File: config.mk
export PLATFORM = asap7
export DESIGN_NAME = arc4_init
export DESIGN_NICKNAME = d
export VERILOG_FILES = /design/src/rtl/arc4_init.sv
export SDC_FILE = /design/constraint.sdc
export NUM_CORES = 1
export LEC_CHECK = 0
export ABC_AREA = 1
export BUFFER_PORTS_ARGS = -buffer_cell BUFx2_ASAP7_75t_R
export CAP_MARGIN = 20
export CORE_ASPECT_RATIO = 1.4
export CORE_UTILIZATION = 30
export CORNER = TC
export DETAILED_ROUTE_END_ITERATION = 7
export GPL_TIMING_DRIVEN = 0
export SLEW_MARGIN = 20
export SYNTH_ARGS = -nofsm -noshare
export SYNTH_HDL_FRONTEND = slang
export SYNTH_SLANG_ARGS = --single-unit
File: constraint.sdc
# times in ps, capacitances in fF
create_clock -name clk -period 180 [get_ports clk]
set_input_delay 36 -clock clk [delete_from_list [all_inputs] [get_ports clk]]
set_output_delay 36 -clock clk [all_outputs]
set_load 1 [all_outputs]
File: src/rtl/arc4_init.sv
// arc4_init: fills the external S memory with the identity permutation
// S[i] = i, one write per clock, on an rdy/en start handshake.
//
// state    | meaning
// ---------+-----------------------------------------------------------
// ST_IDLE  | rdy=1, no writes, addr/wrdata parked at 0, waiting for en
// ST_FILL  | one write per cycle, addr/wrdata = 0..DEPTH-1 ascending
//
// Unused state encodings behave as ST_IDLE and return to it.
module arc4_init #(
    parameter int ADDR_W = 8,
    parameter int DATA_W = 8,
    parameter int DEPTH  = 256
) (
    input  logic              clk,
    input  logic              rst_n,   // active-high synchronous reset
    input  logic              en,
    output logic              rdy,
    output logic [ADDR_W-1:0] addr,
    output logic [DATA_W-1:0] wrdata,
    output logic              wren
);

    localparam logic [1:0] ST_IDLE = 2'd0;
    localparam logic [1:0] ST_FILL = 2'd1;

    // One extra bit so the count can reach DEPTH == 2**ADDR_W without wrapping.
    localparam logic [ADDR_W:0] CNT_END = (ADDR_W + 1)'(DEPTH);
    localparam logic [ADDR_W:0] CNT_ONE = (ADDR_W + 1)'(1);

    logic [1:0]        state;
    logic [ADDR_W:0]   cnt;    // index of the next entry to be written
    logic [DATA_W-1:0] cnt_data;

    // Write data is the address zero-extended or truncated to DATA_W.
    generate
        if (DATA_W > ADDR_W) begin : g_data_ext
            assign cnt_data = {{(DATA_W - ADDR_W){1'b0}}, cnt[ADDR_W-1:0]};
        end else begin : g_data_trunc
            assign cnt_data = cnt[DATA_W-1:0];
        end
    endgenerate

    // Controller and registered S memory write port.
    always_ff @(posedge clk) begin
        if (rst_n) begin
            state  <= ST_IDLE;
            cnt    <= '0;
            rdy    <= 1'b1;
            wren   <= 1'b0;
            addr   <= '0;
            wrdata <= '0;
        end else begin
            case (state)
                ST_FILL: begin
                    if (cnt == CNT_END) begin
                        state  <= ST_IDLE;
                        cnt    <= '0;
                        rdy    <= 1'b1;
                        wren   <= 1'b0;
                        addr   <= '0;
                        wrdata <= '0;
                    end else begin
                        cnt    <= cnt + CNT_ONE;
                        rdy    <= 1'b0;
                        wren   <= 1'b1;
                        addr   <= cnt[ADDR_W-1:0];
                        wrdata <= cnt_data;
                    end
                end
                default: begin
                    // Entry 0 is written on the start edge itself, so the
                    // counter resumes from 1.
                    if (en) begin
                        state  <= ST_FILL;
                        cnt    <= CNT_ONE;
                        rdy    <= 1'b0;
                        wren   <= 1'b1;
                    end else begin
                        state  <= ST_IDLE;
                        cnt    <= '0;
                        rdy    <= 1'b1;
                        wren   <= 1'b0;
                    end
                    addr   <= '0;
                    wrdata <= '0;
                end
            endcase
        end
    end

endmodule

==> metrics.cfg, run 1 <==
[placed_design]
routabilityCongestion = 0.4781
portBuffers = 20
dp_hpwl_um = 141.9
dp_slack_ps = -38.61

[timing]
slew_headroom = 0.8360
worst_slew_pin_slew_ps = 52.49
min_period_ps = 202.5
rsz0062_at_grt = true
hold_viol = 0
fin_crit_sh = 1.125
fin_skew_ps = 4.356
whs_ps = 5.116
setup_viol_count_final = 20
fmax_mhz = 4937
setup_tns_ps = -363.0
setup_slack_ps = -22.55
drv_slew = 0

[cells_and_area]
regArea_um2 = 5.847
n_antenna_cell = 0
multi_input_area_um2 = 5.249
nets = 130
post-route-util = 0.4325
fillCellCount = 199
drive_gt1_frac = 0.4762
synthToLayoutAreaGrowth_pct = 40.32

[cts]
htree_levels = 1
cts.sinks = 20
cts_hold_buf = 0
clk_latency_ps = 47
clk_path_buf_depth = 2
cts_tree = built
path_clk_slew_ps = 34
cts_made_buffers = 3
cts_root_buffer = BUFx2

[power_and_ir_drop]
ir_worst_vdd_mv = 6.458
p_leak_nw = 17.17
powerDensity_nw_per_um2 = 13580

[worst_setup_path]
crit_arrival_ps = 239
crit_path_cell_trace = NAND2x1, OR3x1, OAI21x1, BUFx6f, AND2x4
crit_buf_inv = 1
start_kind = flop
reg2reg_depth = 5
crit_path_end_kind = flop
r2r-end = rdy
path_class = reg2reg
cp-startpoint = cnt[1]
r2r_start = cnt[1]
cp.required_ps = 216
crit_path_max_fanout = 5
crit_path_end = rdy
worstSetupPathDepth = 5
r2r_setup_slack_ps = -23
cp_top_family = simple AND/OR/NAND/NOR gates
cp_slowest_cell = DFFHQNx1
crit_path_max_incr_delay_ps = 76

[route]
vias = 736
wire_per_inst_um = 1.033
wl_um = 188
drc_errors = 0
ant_nets = 0
drtIter0Drc = 6
drtPass1Iterations = 2
vias_per_cell = 4.044

[yosys]
syn_area_per_cell_um2 = 0.1339
syn_nets = 97
synth.distinct_cells = 19
seq_area_frac_synth = 0.4635
ys_ff_latch = 20
yosys_warnings = 1
synth_cells = 94
synth_area_um2 = 12.58

[global_routing]
top_usage_layer = M3
grt_overflow = 0
grt_max_degree = 12
grt_pass1_vias = 754
m4_usage = 0.005609
grt_pass1_wl_um = 310
grt_use_total = 0.03510
grt_use_m2 = 0.05981
grt_use_m3 = 0.07885

[floorplanning]
core_area_um2 = 40.82
placementRows = 28
die_area_um2 = 72.20
die_width_um = 7.473
pin_count = 21
die_h_um = 9.662
start_util = 0.3082

[status]
violations = setup timing
outcome = complete, but fails checks

[flow_run]
max_cap_viol_count = 0

[min_path]
worstHoldPathType = in2reg

[kinds of logic (layout without fill, tap and decap cells)]
| group | count (synthesis) | in the layout | share of synthesized area |
|---|---|---|---|
| AO/OA/AOI/OAI | 6 | 6 | 0.05446 |
| flip-flops | 20 | 20 | 0.4635 |
| buffers and inverters | 31 | 63 | 0.1587 |
| XOR/XNOR | 4 | 4 | 0.05098 |
| AND/OR/NAND/NOR | 33 | 33 | 0.2723 |
[tightest hold or removal path, cell delays in order]
cell and delay, ps:
BUFx2 17, AOI21x1 12, AOI21x1 8
[how the worst min path moves through the flow]
| stage | cells after the start | end | start |
|---|---|---|---|
| floorplan | 2 | cnt[0] | en |
| global placement | 1 | wrdata[4] | cnt[4] |
| detailed placement | 1 | wrdata[4] | cnt[4] |
| CTS | 3 | cnt[0] | en |
| global route | 3 | cnt[0] | en |
| finish | 3 | cnt[0] | en |
[metrics by stage]
stage	instance area (µm²)	instances	power (W)
floorplan	12.58	94	0.0001636
global placement	15.67	170	0.0001683
detailed placement	15.67	170	0.0001687
CTS	16.72	179	0.0002378
global route	17.66	182	0.0002459
finish	17.66	182	0.0002398
[area by class of cell]
cell class              count  share of cell area
inverters                  21             0.05698
repair buffers             36              0.1800
plain buffers               2             0.02312
multi-input cells          43              0.2973
well taps                  56             0.09249
flip-flops and latches     20              0.3311
clock buffers               4             0.01899
[registers in the layout (all words and copies together) (netlist names)]
register	count
rdy	1
state	1
wrdata	8
wren	1
cnt	9
[what timing repair did]
| item | 4_1_cts | 5_1_grt |
|---|---|---|
| resized for setup | 4 | 9 |
| pin swaps | 3 | 8 |
| setup buffers | 12 | 3 |
| gates cloned | 1 | 0 |
| setup endpoints to repair | 28 | 20 |
[per-layer routing]
metal	wire length, µm	part of all wire
M7	0	0
M6	0	0
M5	10	0.053
M4	11	0.059
M3	102	0.54
M2	63	0.34
[Yosys cell counts, drive strengths merged]
library cell   n  share of area
NAND3          1          0.013
OAI21          2          0.019
NOR3           4          0.051
AND2           2          0.019
NOR2          17           0.12
OA21           1         0.0081
NAND2          6          0.046
BUF           10          0.079
DFFHQN        20           0.46
AOI21          3          0.028
XOR2           4          0.051
OR3            3          0.021
INV           21          0.080
[report_power, final]
| group | internal (W) | switching (W) |
|---|---|---|
| clock network | 0.0000274 | 0.0000398 |
| logic | 0.0000170 | 0.0000166 |
| registers | 0.000136 | 0.00000321 |
| total | 0.000180 | 0.0000595 |
[layout by cell type (no fill, tap or decap), drive strengths merged]
cell type	count
BUF	42
NAND2	6
DFFHQN	20
NAND3	1
XOR2	4
OAI21	2
NOR2	17
NOR3	4
INV	21
OA21	1
OR3	3
AND2	2
AOI21	3
Power figures use the tool's default switching activity.
==> run 2, diff against run 1 <==
--- a/config.mk
+++ b/config.mk
@@ -6,13 +6,15 @@
 export NUM_CORES = 1
 export LEC_CHECK = 0
 export ABC_AREA = 1
-export BUFFER_PORTS_ARGS = -buffer_cell BUFx2_ASAP7_75t_R
+export BUFFER_PORTS_ARGS = -buffer_cell BUFx4_ASAP7_75t_R
 export CAP_MARGIN = 20
 export CORE_ASPECT_RATIO = 1.4
 export CORE_UTILIZATION = 30
 export CORNER = TC
+export CTS_CLUSTER_DIAMETER = 30
 export DETAILED_ROUTE_END_ITERATION = 7
 export GPL_TIMING_DRIVEN = 0
+export PLACE_DENSITY = 0.57
 export SLEW_MARGIN = 20
 export SYNTH_ARGS = -nofsm -noshare
 export SYNTH_HDL_FRONTEND = slang
==> metrics.cfg, run 2 (same netlist as run 1, synthesis figures left out) <==
[global_routing]
grt_use_total = 0.03872  ; was 0.03510
grt_max_degree = 12  ; unchanged
grt_pass1_vias = 831  ; was 754
grt_overflow = 0  ; unchanged
grt_pass1_wl_um = 349  ; was 310 µm

[cts]
clk_latency_ps = 47  ; about the same
path_clk_slew_ps = 35  ; was 34 ps
cts_root_buffer = BUFx2  ; unchanged
clk_path_buf_depth = 2  ; unchanged
htree_levels = 1  ; unchanged
cts_tree = built  ; unchanged
cts.sinks = 20  ; unchanged
cts_made_buffers = 3  ; unchanged
cts_hold_buf = 0  ; unchanged

[status]
outcome = complete, but fails checks  ; unchanged
violations = setup timing  ; unchanged

[floorplanning]
die_area_um2 = 72.20  ; unchanged
start_util = 0.3082  ; unchanged
die_h_um = 9.662  ; unchanged
core_area_um2 = 40.82  ; unchanged
die_width_um = 7.473  ; unchanged
pin_count = 21  ; unchanged
placementRows = 28  ; unchanged

[worst_setup_path]
r2r_setup_slack_ps = -22  ; was -23 ps
crit_path_end_kind = flop  ; unchanged
cp.required_ps = 215  ; was 216 ps
start_kind = flop  ; unchanged
crit_path_max_fanout = 3  ; was 5
crit_arrival_ps = 237  ; was 239 ps
path_class = reg2reg  ; unchanged

[route]
drtPass1Iterations = 2  ; unchanged
wire_per_inst_um = 1.043  ; was 1.033 µm
ant_nets = 0  ; unchanged
vias_per_cell = 4.167  ; was 4.044
wl_um = 194  ; was 188 µm
drc_errors = 0  ; unchanged
drtIter0Drc = 9  ; was 6
vias = 775  ; was 736

[min_path]
worstHoldPathType = in2reg  ; unchanged

[timing]
fmax_mhz = 4942  ; was 4937 MHz
drv_slew = 0  ; unchanged
setup_slack_ps = -22.35  ; was -22.55 ps
slew_headroom = 0.8582  ; was 0.8360
worst_slew_pin_slew_ps = 45.37  ; was 52.49 ps
min_period_ps = 202.3  ; was 202.5 ps
fin_crit_sh = 1.124  ; was 1.125
fin_skew_ps = 4.608  ; was 4.356 ps
hold_viol = 0  ; unchanged
setup_viol_count_final = 20  ; unchanged
rsz0062_at_grt = true  ; unchanged

[cells_and_area]
synthToLayoutAreaGrowth_pct = 51.67  ; was 40.32%
post-route-util = 0.4675  ; was 0.4325
final_common_cell = DFFHQNx1  ; was BUFx2
drive_gt1_frac = 0.5462  ; was 0.4762
n_antenna_cell = 0  ; unchanged
largest_register_ffs = 9  ; unchanged
largestRegisters = cnt: 9 flops, wrdata: 8 flops  ; unchanged
nets = 134  ; was 130
largest_register = cnt  ; unchanged
layout_common_cells = DFFHQNx1, INVx1, BUFx4f  ; was BUFx2, INVx1, DFFHQNx1

[flow_run]
max_cap_viol_count = 0  ; unchanged

[power_and_ir_drop]
ir_worst_vdd_mv = 5.202  ; was 6.458 mV
p_leak_nw = 21.08  ; was 17.17 nW
power_w = 0.0002446  ; was 0.0002398 W
powerDensity_nw_per_um2 = 12820  ; was 13,580 nW/µm²

[placed_design]
routabilityCongestion = 0.4762  ; was 0.4781
portBuffers = 20  ; unchanged
dp_hpwl_um = 141  ; was 141.9 µm

==> run 2: cell count changes in the layout (fill, tap and decap cells not counted), sizes merged <==
| cell | delta |
|---|---|
| BUF | +4 |
==> run 2: metal layers <==
metal | routed length (µm) | track usage | vias up
M1 | - | - | 336
M2 | 61 | 0.06657 | 400
M3 | 112 | 0.09031 | 28
M4 | 9 | 0.004487 | 11
M5 | 10 | 0.02552 | 0
M6 | 0 | 0 | 0
M7 | 0 | 0 | -
==> run 2: worst paths after layout <==
check	start	to	cells after the start
setup / recovery	cnt[0]	cnt[7]	6
hold / removal	en	cnt[0]	3
setup reg to reg	cnt[0]	cnt[7]	6
hold reg to reg	state[0]	cnt[0]	2
==> run 2: final cells by class <==
| type | count | area, µm² |
|---|---|---|
| Buffer | 2 | 0.4082 |
| Clock buffer | 4 | 0.3353 |
| Fill cell | 185 | 21.74 |
| Inverter | 21 | 1.050 |
| Multi-Input combinational cell | 43 | 5.336 |
| Sequential cell | 20 | 5.861 |
| Tap cell | 56 | 1.633 |
| Timing Repair Buffer | 40 | 4.461 |
==> run 2: power by group <==
group | total (W) | leakage (nW) | switching (W) | internal (W)
Clock | 0.0000676 | 0.341 | 0.0000402 | 0.0000274
Combinational | 0.0000386 | 16.2 | 0.0000181 | 0.0000206
Sequential | 0.000138 | 4.52 | 0.00000257 | 0.000136
==> run 2: through the flow <==
stage	worst slack, ps	hold slack, ps	area (µm²)	std cells	setup TNS (ps)
final	-22.35	11.26	19.09	186	-267.8
after floorplan	-25.08	43.72	12.58	94	-348.0
after CTS	-20.15	11.53	18.69	185	-241.0
after detailed placement	-38.23	58.17	16.26	170	-585.3
after global routing	-29.53	10.96	19.09	186	-390.4
after global placement	-36.86	56.71	16.26	170	-549.9
==> run 2: timing repair <==
action | CTS | global route
setup buffers | 18 | 1
gates cloned | 1 | 0
pin swaps | 12 | 6
gates resized for setup | 15 | 18
endpoints found under the setup margin | 28 | 34
==> run 2: worst max-delay path: stages, from the launching register on <==
cell      delay [ps]
DFFHQNx2          71
BUFx6f            24
NOR2x2            15
NAND2x2           16
NOR3x1            21
XOR2x2            31
NOR2x1            10
==> run 3, diff against run 2 <==
--- a/config.mk
+++ b/config.mk
@@ -5,7 +5,6 @@
 export SDC_FILE = /design/constraint.sdc
 export NUM_CORES = 1
 export LEC_CHECK = 0
-export ABC_AREA = 1
 export BUFFER_PORTS_ARGS = -buffer_cell BUFx4_ASAP7_75t_R
 export CAP_MARGIN = 20
 export CORE_ASPECT_RATIO = 1.4
@@ -14,7 +13,7 @@
 export CTS_CLUSTER_DIAMETER = 30
 export DETAILED_ROUTE_END_ITERATION = 7
 export GPL_TIMING_DRIVEN = 0
-export PLACE_DENSITY = 0.57
+export PLACE_DENSITY = 0.58
 export SLEW_MARGIN = 20
 export SYNTH_ARGS = -nofsm -noshare
 export SYNTH_HDL_FRONTEND = slang
==> metrics.cfg, run 3 <==
[yosys]
syn_area_per_cell_um2 = 0.1365  ; was 0.1339 µm²
synth_comb_area_leader = simple AND/OR/NAND/NOR gates  ; unchanged
synth.distinct_cells = 21  ; was 19
synth.area.top_cells = DFFHQNx1, NOR2x1, BUFx2  ; was DFFHQNx1, NOR2x1, INVx1
yosys_warnings = 1  ; unchanged
synth-main-ff-cell = DFFHQNx1  ; unchanged
seq_area_frac_synth = 0.5148  ; was 0.4635
async_reset_ff_frac = 0  ; unchanged
synth_top_area_frac = 0.5148  ; was 0.4635
synth-simple-area-share = 0.2986  ; was 0.2723
synth_common_cells = DFFHQNx1, INVx1, BUFx2, NOR2x1, AND3x1  ; was DFFHQNx1, INVx1, NOR2x1
synth_cells = 83  ; was 94
synth_most_common_cell = DFFHQNx1  ; unchanged
synthXorXnorAreaFrac = 0.04376  ; was 0.05098
synth_adder_area_share = 0  ; unchanged
synth_compound_area_frac = 0.01802  ; was 0.05446
synth_area_um2 = 11.33  ; was 12.58 µm²
synth_area_leader_cell = DFFHQNx1  ; unchanged
ys_ff_latch = 20  ; unchanged
syn_nets = 86  ; was 97

[placed_design]
routabilityCongestion = 0.5031  ; was 0.4762
portBuffers = 20  ; unchanged
dp_hpwl_um = 118.3  ; was 141 µm
dp_slack_ps = -63.39  ; was -38.23 ps

[timing]
rsz0062_at_grt = true  ; unchanged
fmax_mhz = 4465  ; was 4942 MHz
worst_slew_pin_slew_ps = 47.88  ; was 45.37 ps
setup_viol_count_final = 20  ; unchanged
setup_slack_ps = -43.98  ; was -22.35 ps
setup_tns_ps = -722.1  ; was -267.8 ps
drv_slew = 0  ; unchanged
hold_viol = 0  ; unchanged
fin_crit_sh = 1.244  ; was 1.124
fin_skew_ps = 3.594  ; was 4.608 ps
min_period_ps = 224.0  ; was 202.3 ps
slew_headroom = 0.8504  ; was 0.8582

[cells_and_area]
fillCellCount = 188  ; was 185
n_antenna_cell = 0  ; unchanged
nets = 116  ; was 134
largest_register_ffs = 9  ; unchanged
synthToLayoutAreaGrowth_pct = 45.94  ; was 51.67%
largestRegisters = cnt: 9 flops, wrdata: 8 flops  ; unchanged
largest_register = cnt  ; unchanged
final_common_cell = DFFHQNx1  ; unchanged
layout_common_cells = DFFHQNx1, BUFx4f, BUFx3  ; was DFFHQNx1, INVx1, BUFx4f
drive_gt1_frac = 0.5179  ; was 0.5462
post-route-util = 0.4591  ; was 0.4675

[floorplanning]
die_width_um = 7.193  ; was 7.473 µm
placementRows = 26  ; was 28
die_h_um = 9.270  ; was 9.662 µm
die_area_um2 = 66.68  ; was 72.20 µm²
start_util = 0.3146  ; was 0.3082
pin_count = 21  ; unchanged
core_area_um2 = 36.01  ; was 40.82 µm²

[cts]
clk_latency_ps = 46  ; was 47 ps
clk_path_buf_depth = 2  ; unchanged
htree_levels = 1  ; unchanged
cts_tree = built  ; unchanged
path_clk_slew_ps = 33  ; was 35 ps
cts_hold_buf = 0  ; unchanged
cts.sinks = 20  ; unchanged
cts_made_buffers = 3  ; unchanged
cts_root_buffer = BUFx2  ; unchanged

[route]
wl_um = 173  ; was 194 µm
drtPass1Iterations = 3  ; was 2
drtIter0Drc = 9  ; unchanged
wire_per_inst_um = 1.055  ; was 1.043 µm
drc_errors = 0  ; unchanged
vias_per_cell = 4.335  ; was 4.167
ant_nets = 0  ; unchanged
vias = 711  ; was 775

[worst_setup_path]
start_kind = flop  ; unchanged
path_class = reg2reg  ; unchanged
crit_arrival_ps = 260  ; was 237 ps
cp.required_ps = 216  ; was 215 ps
crit_path_end_kind = flop  ; unchanged
crit_path_max_fanout = 3  ; unchanged

[power_and_ir_drop]
ir_worst_vdd_mv = 3.739  ; was 5.202 mV
power_w = 0.0002317  ; was 0.0002446 W
powerDensity_nw_per_um2 = 14010  ; was 12,820 nW/µm²
p_leak_nw = 18.04  ; was 21.08 nW

[flow_run]
max_cap_viol_count = 0  ; unchanged

[global_routing]
m4_usage = 0.01339  ; was 0.004487
grt_overflow = 0  ; unchanged
grt_pass1_vias = 713  ; was 831
grt_max_degree = 12  ; unchanged
top_usage_layer = M3  ; unchanged
grt_pass1_wl_um = 294  ; was 349 µm
grt_use_m2 = 0.06467  ; was 0.06657
grt_use_m3 = 0.07015  ; was 0.09031
grt_use_total = 0.03461  ; was 0.03872

[status]
outcome = complete, but fails checks  ; unchanged
violations = setup timing  ; unchanged

[min_path]
worstHoldPathType = in2reg  ; unchanged

## run 3: stage by stage
stage / hold slack [ps] / instance area (µm²) / std cells
after detailed placement: 63.01 / 15.02 / 155
after floorplan: 58.86 / 11.46 / 83
final: 34.60 / 16.53 / 164
after global routing: 35.43 / 16.53 / 164
after global placement: 62.74 / 15.02 / 155
after CTS: 33.08 / 16.15 / 164
## run 3: worst paths after layout
path | from | endpoint | slack [ps] | cells past startpoint
max | cnt[1] | cnt[7] | -44 | 4
min | en | rdy | 35 | 3
max reg2reg | cnt[1] | cnt[7] | -44 | 4
min reg2reg | cnt[3] | wrdata[3] | 56 | 1
## run 3: logic make-up after synthesis
logic type	count (synthesis)
and+or+nand+nor	35
DFF	20
buffers and inverters	23
xor gates and xnor gates	3
AOI/OAI and AO/OA	2
## run 3: critical path: stages (launching register included)
cell	delay, ps
DFFHQNx1	61
OR4x2	52
OR4x2	48
XOR2x2	35
AND2x4	18
## run 3: what timing repair did
| action | CTS | global route |
|---|---|---|
| cloned | 1 | 0 |
| setup endpoints to repair | 28 | 32 |
| pin swaps | 8 | 7 |
| resized for setup | 5 | 18 |
| setup buffers | 12 | 1 |
## run 3: final cells by class
cell class / count / area (µm²) / share of cell area
multi-input cells: 40 / 4.505 / 0.2725
clock buffers: 4 / 0.3353 / 0.02028
inverters: 12 / 0.5540 / 0.03351
repair buffers: 34 / 3.499 / 0.2116
plain buffers: 2 / 0.2916 / 0.01764
well taps: 52 / 1.516 / 0.09171
flip-flops and latches: 20 / 5.832 / 0.3527
## run 3: per-layer routing
layer,vias to the layer above,part of all wire,routed length (µm)
M1,304,-,-
M2,362,0.36,63
M3,32,0.51,88
M4,13,0.052,9
M5,0,0.064,11
M6,0,0,0
M7,-,0,0
## run 3: power by group
| group | leakage [nW] | internal, W | switching, W |
|---|---|---|---|
| Clock | 0.341 | 0.0000274 | 0.0000392 |
| Sequential | 4.41 | 0.000135 | 0.00000233 |
| Combinational | 13.3 | 0.0000151 | 0.0000123 |
| Total | 18.0 | 0.000178 | 0.0000539 |
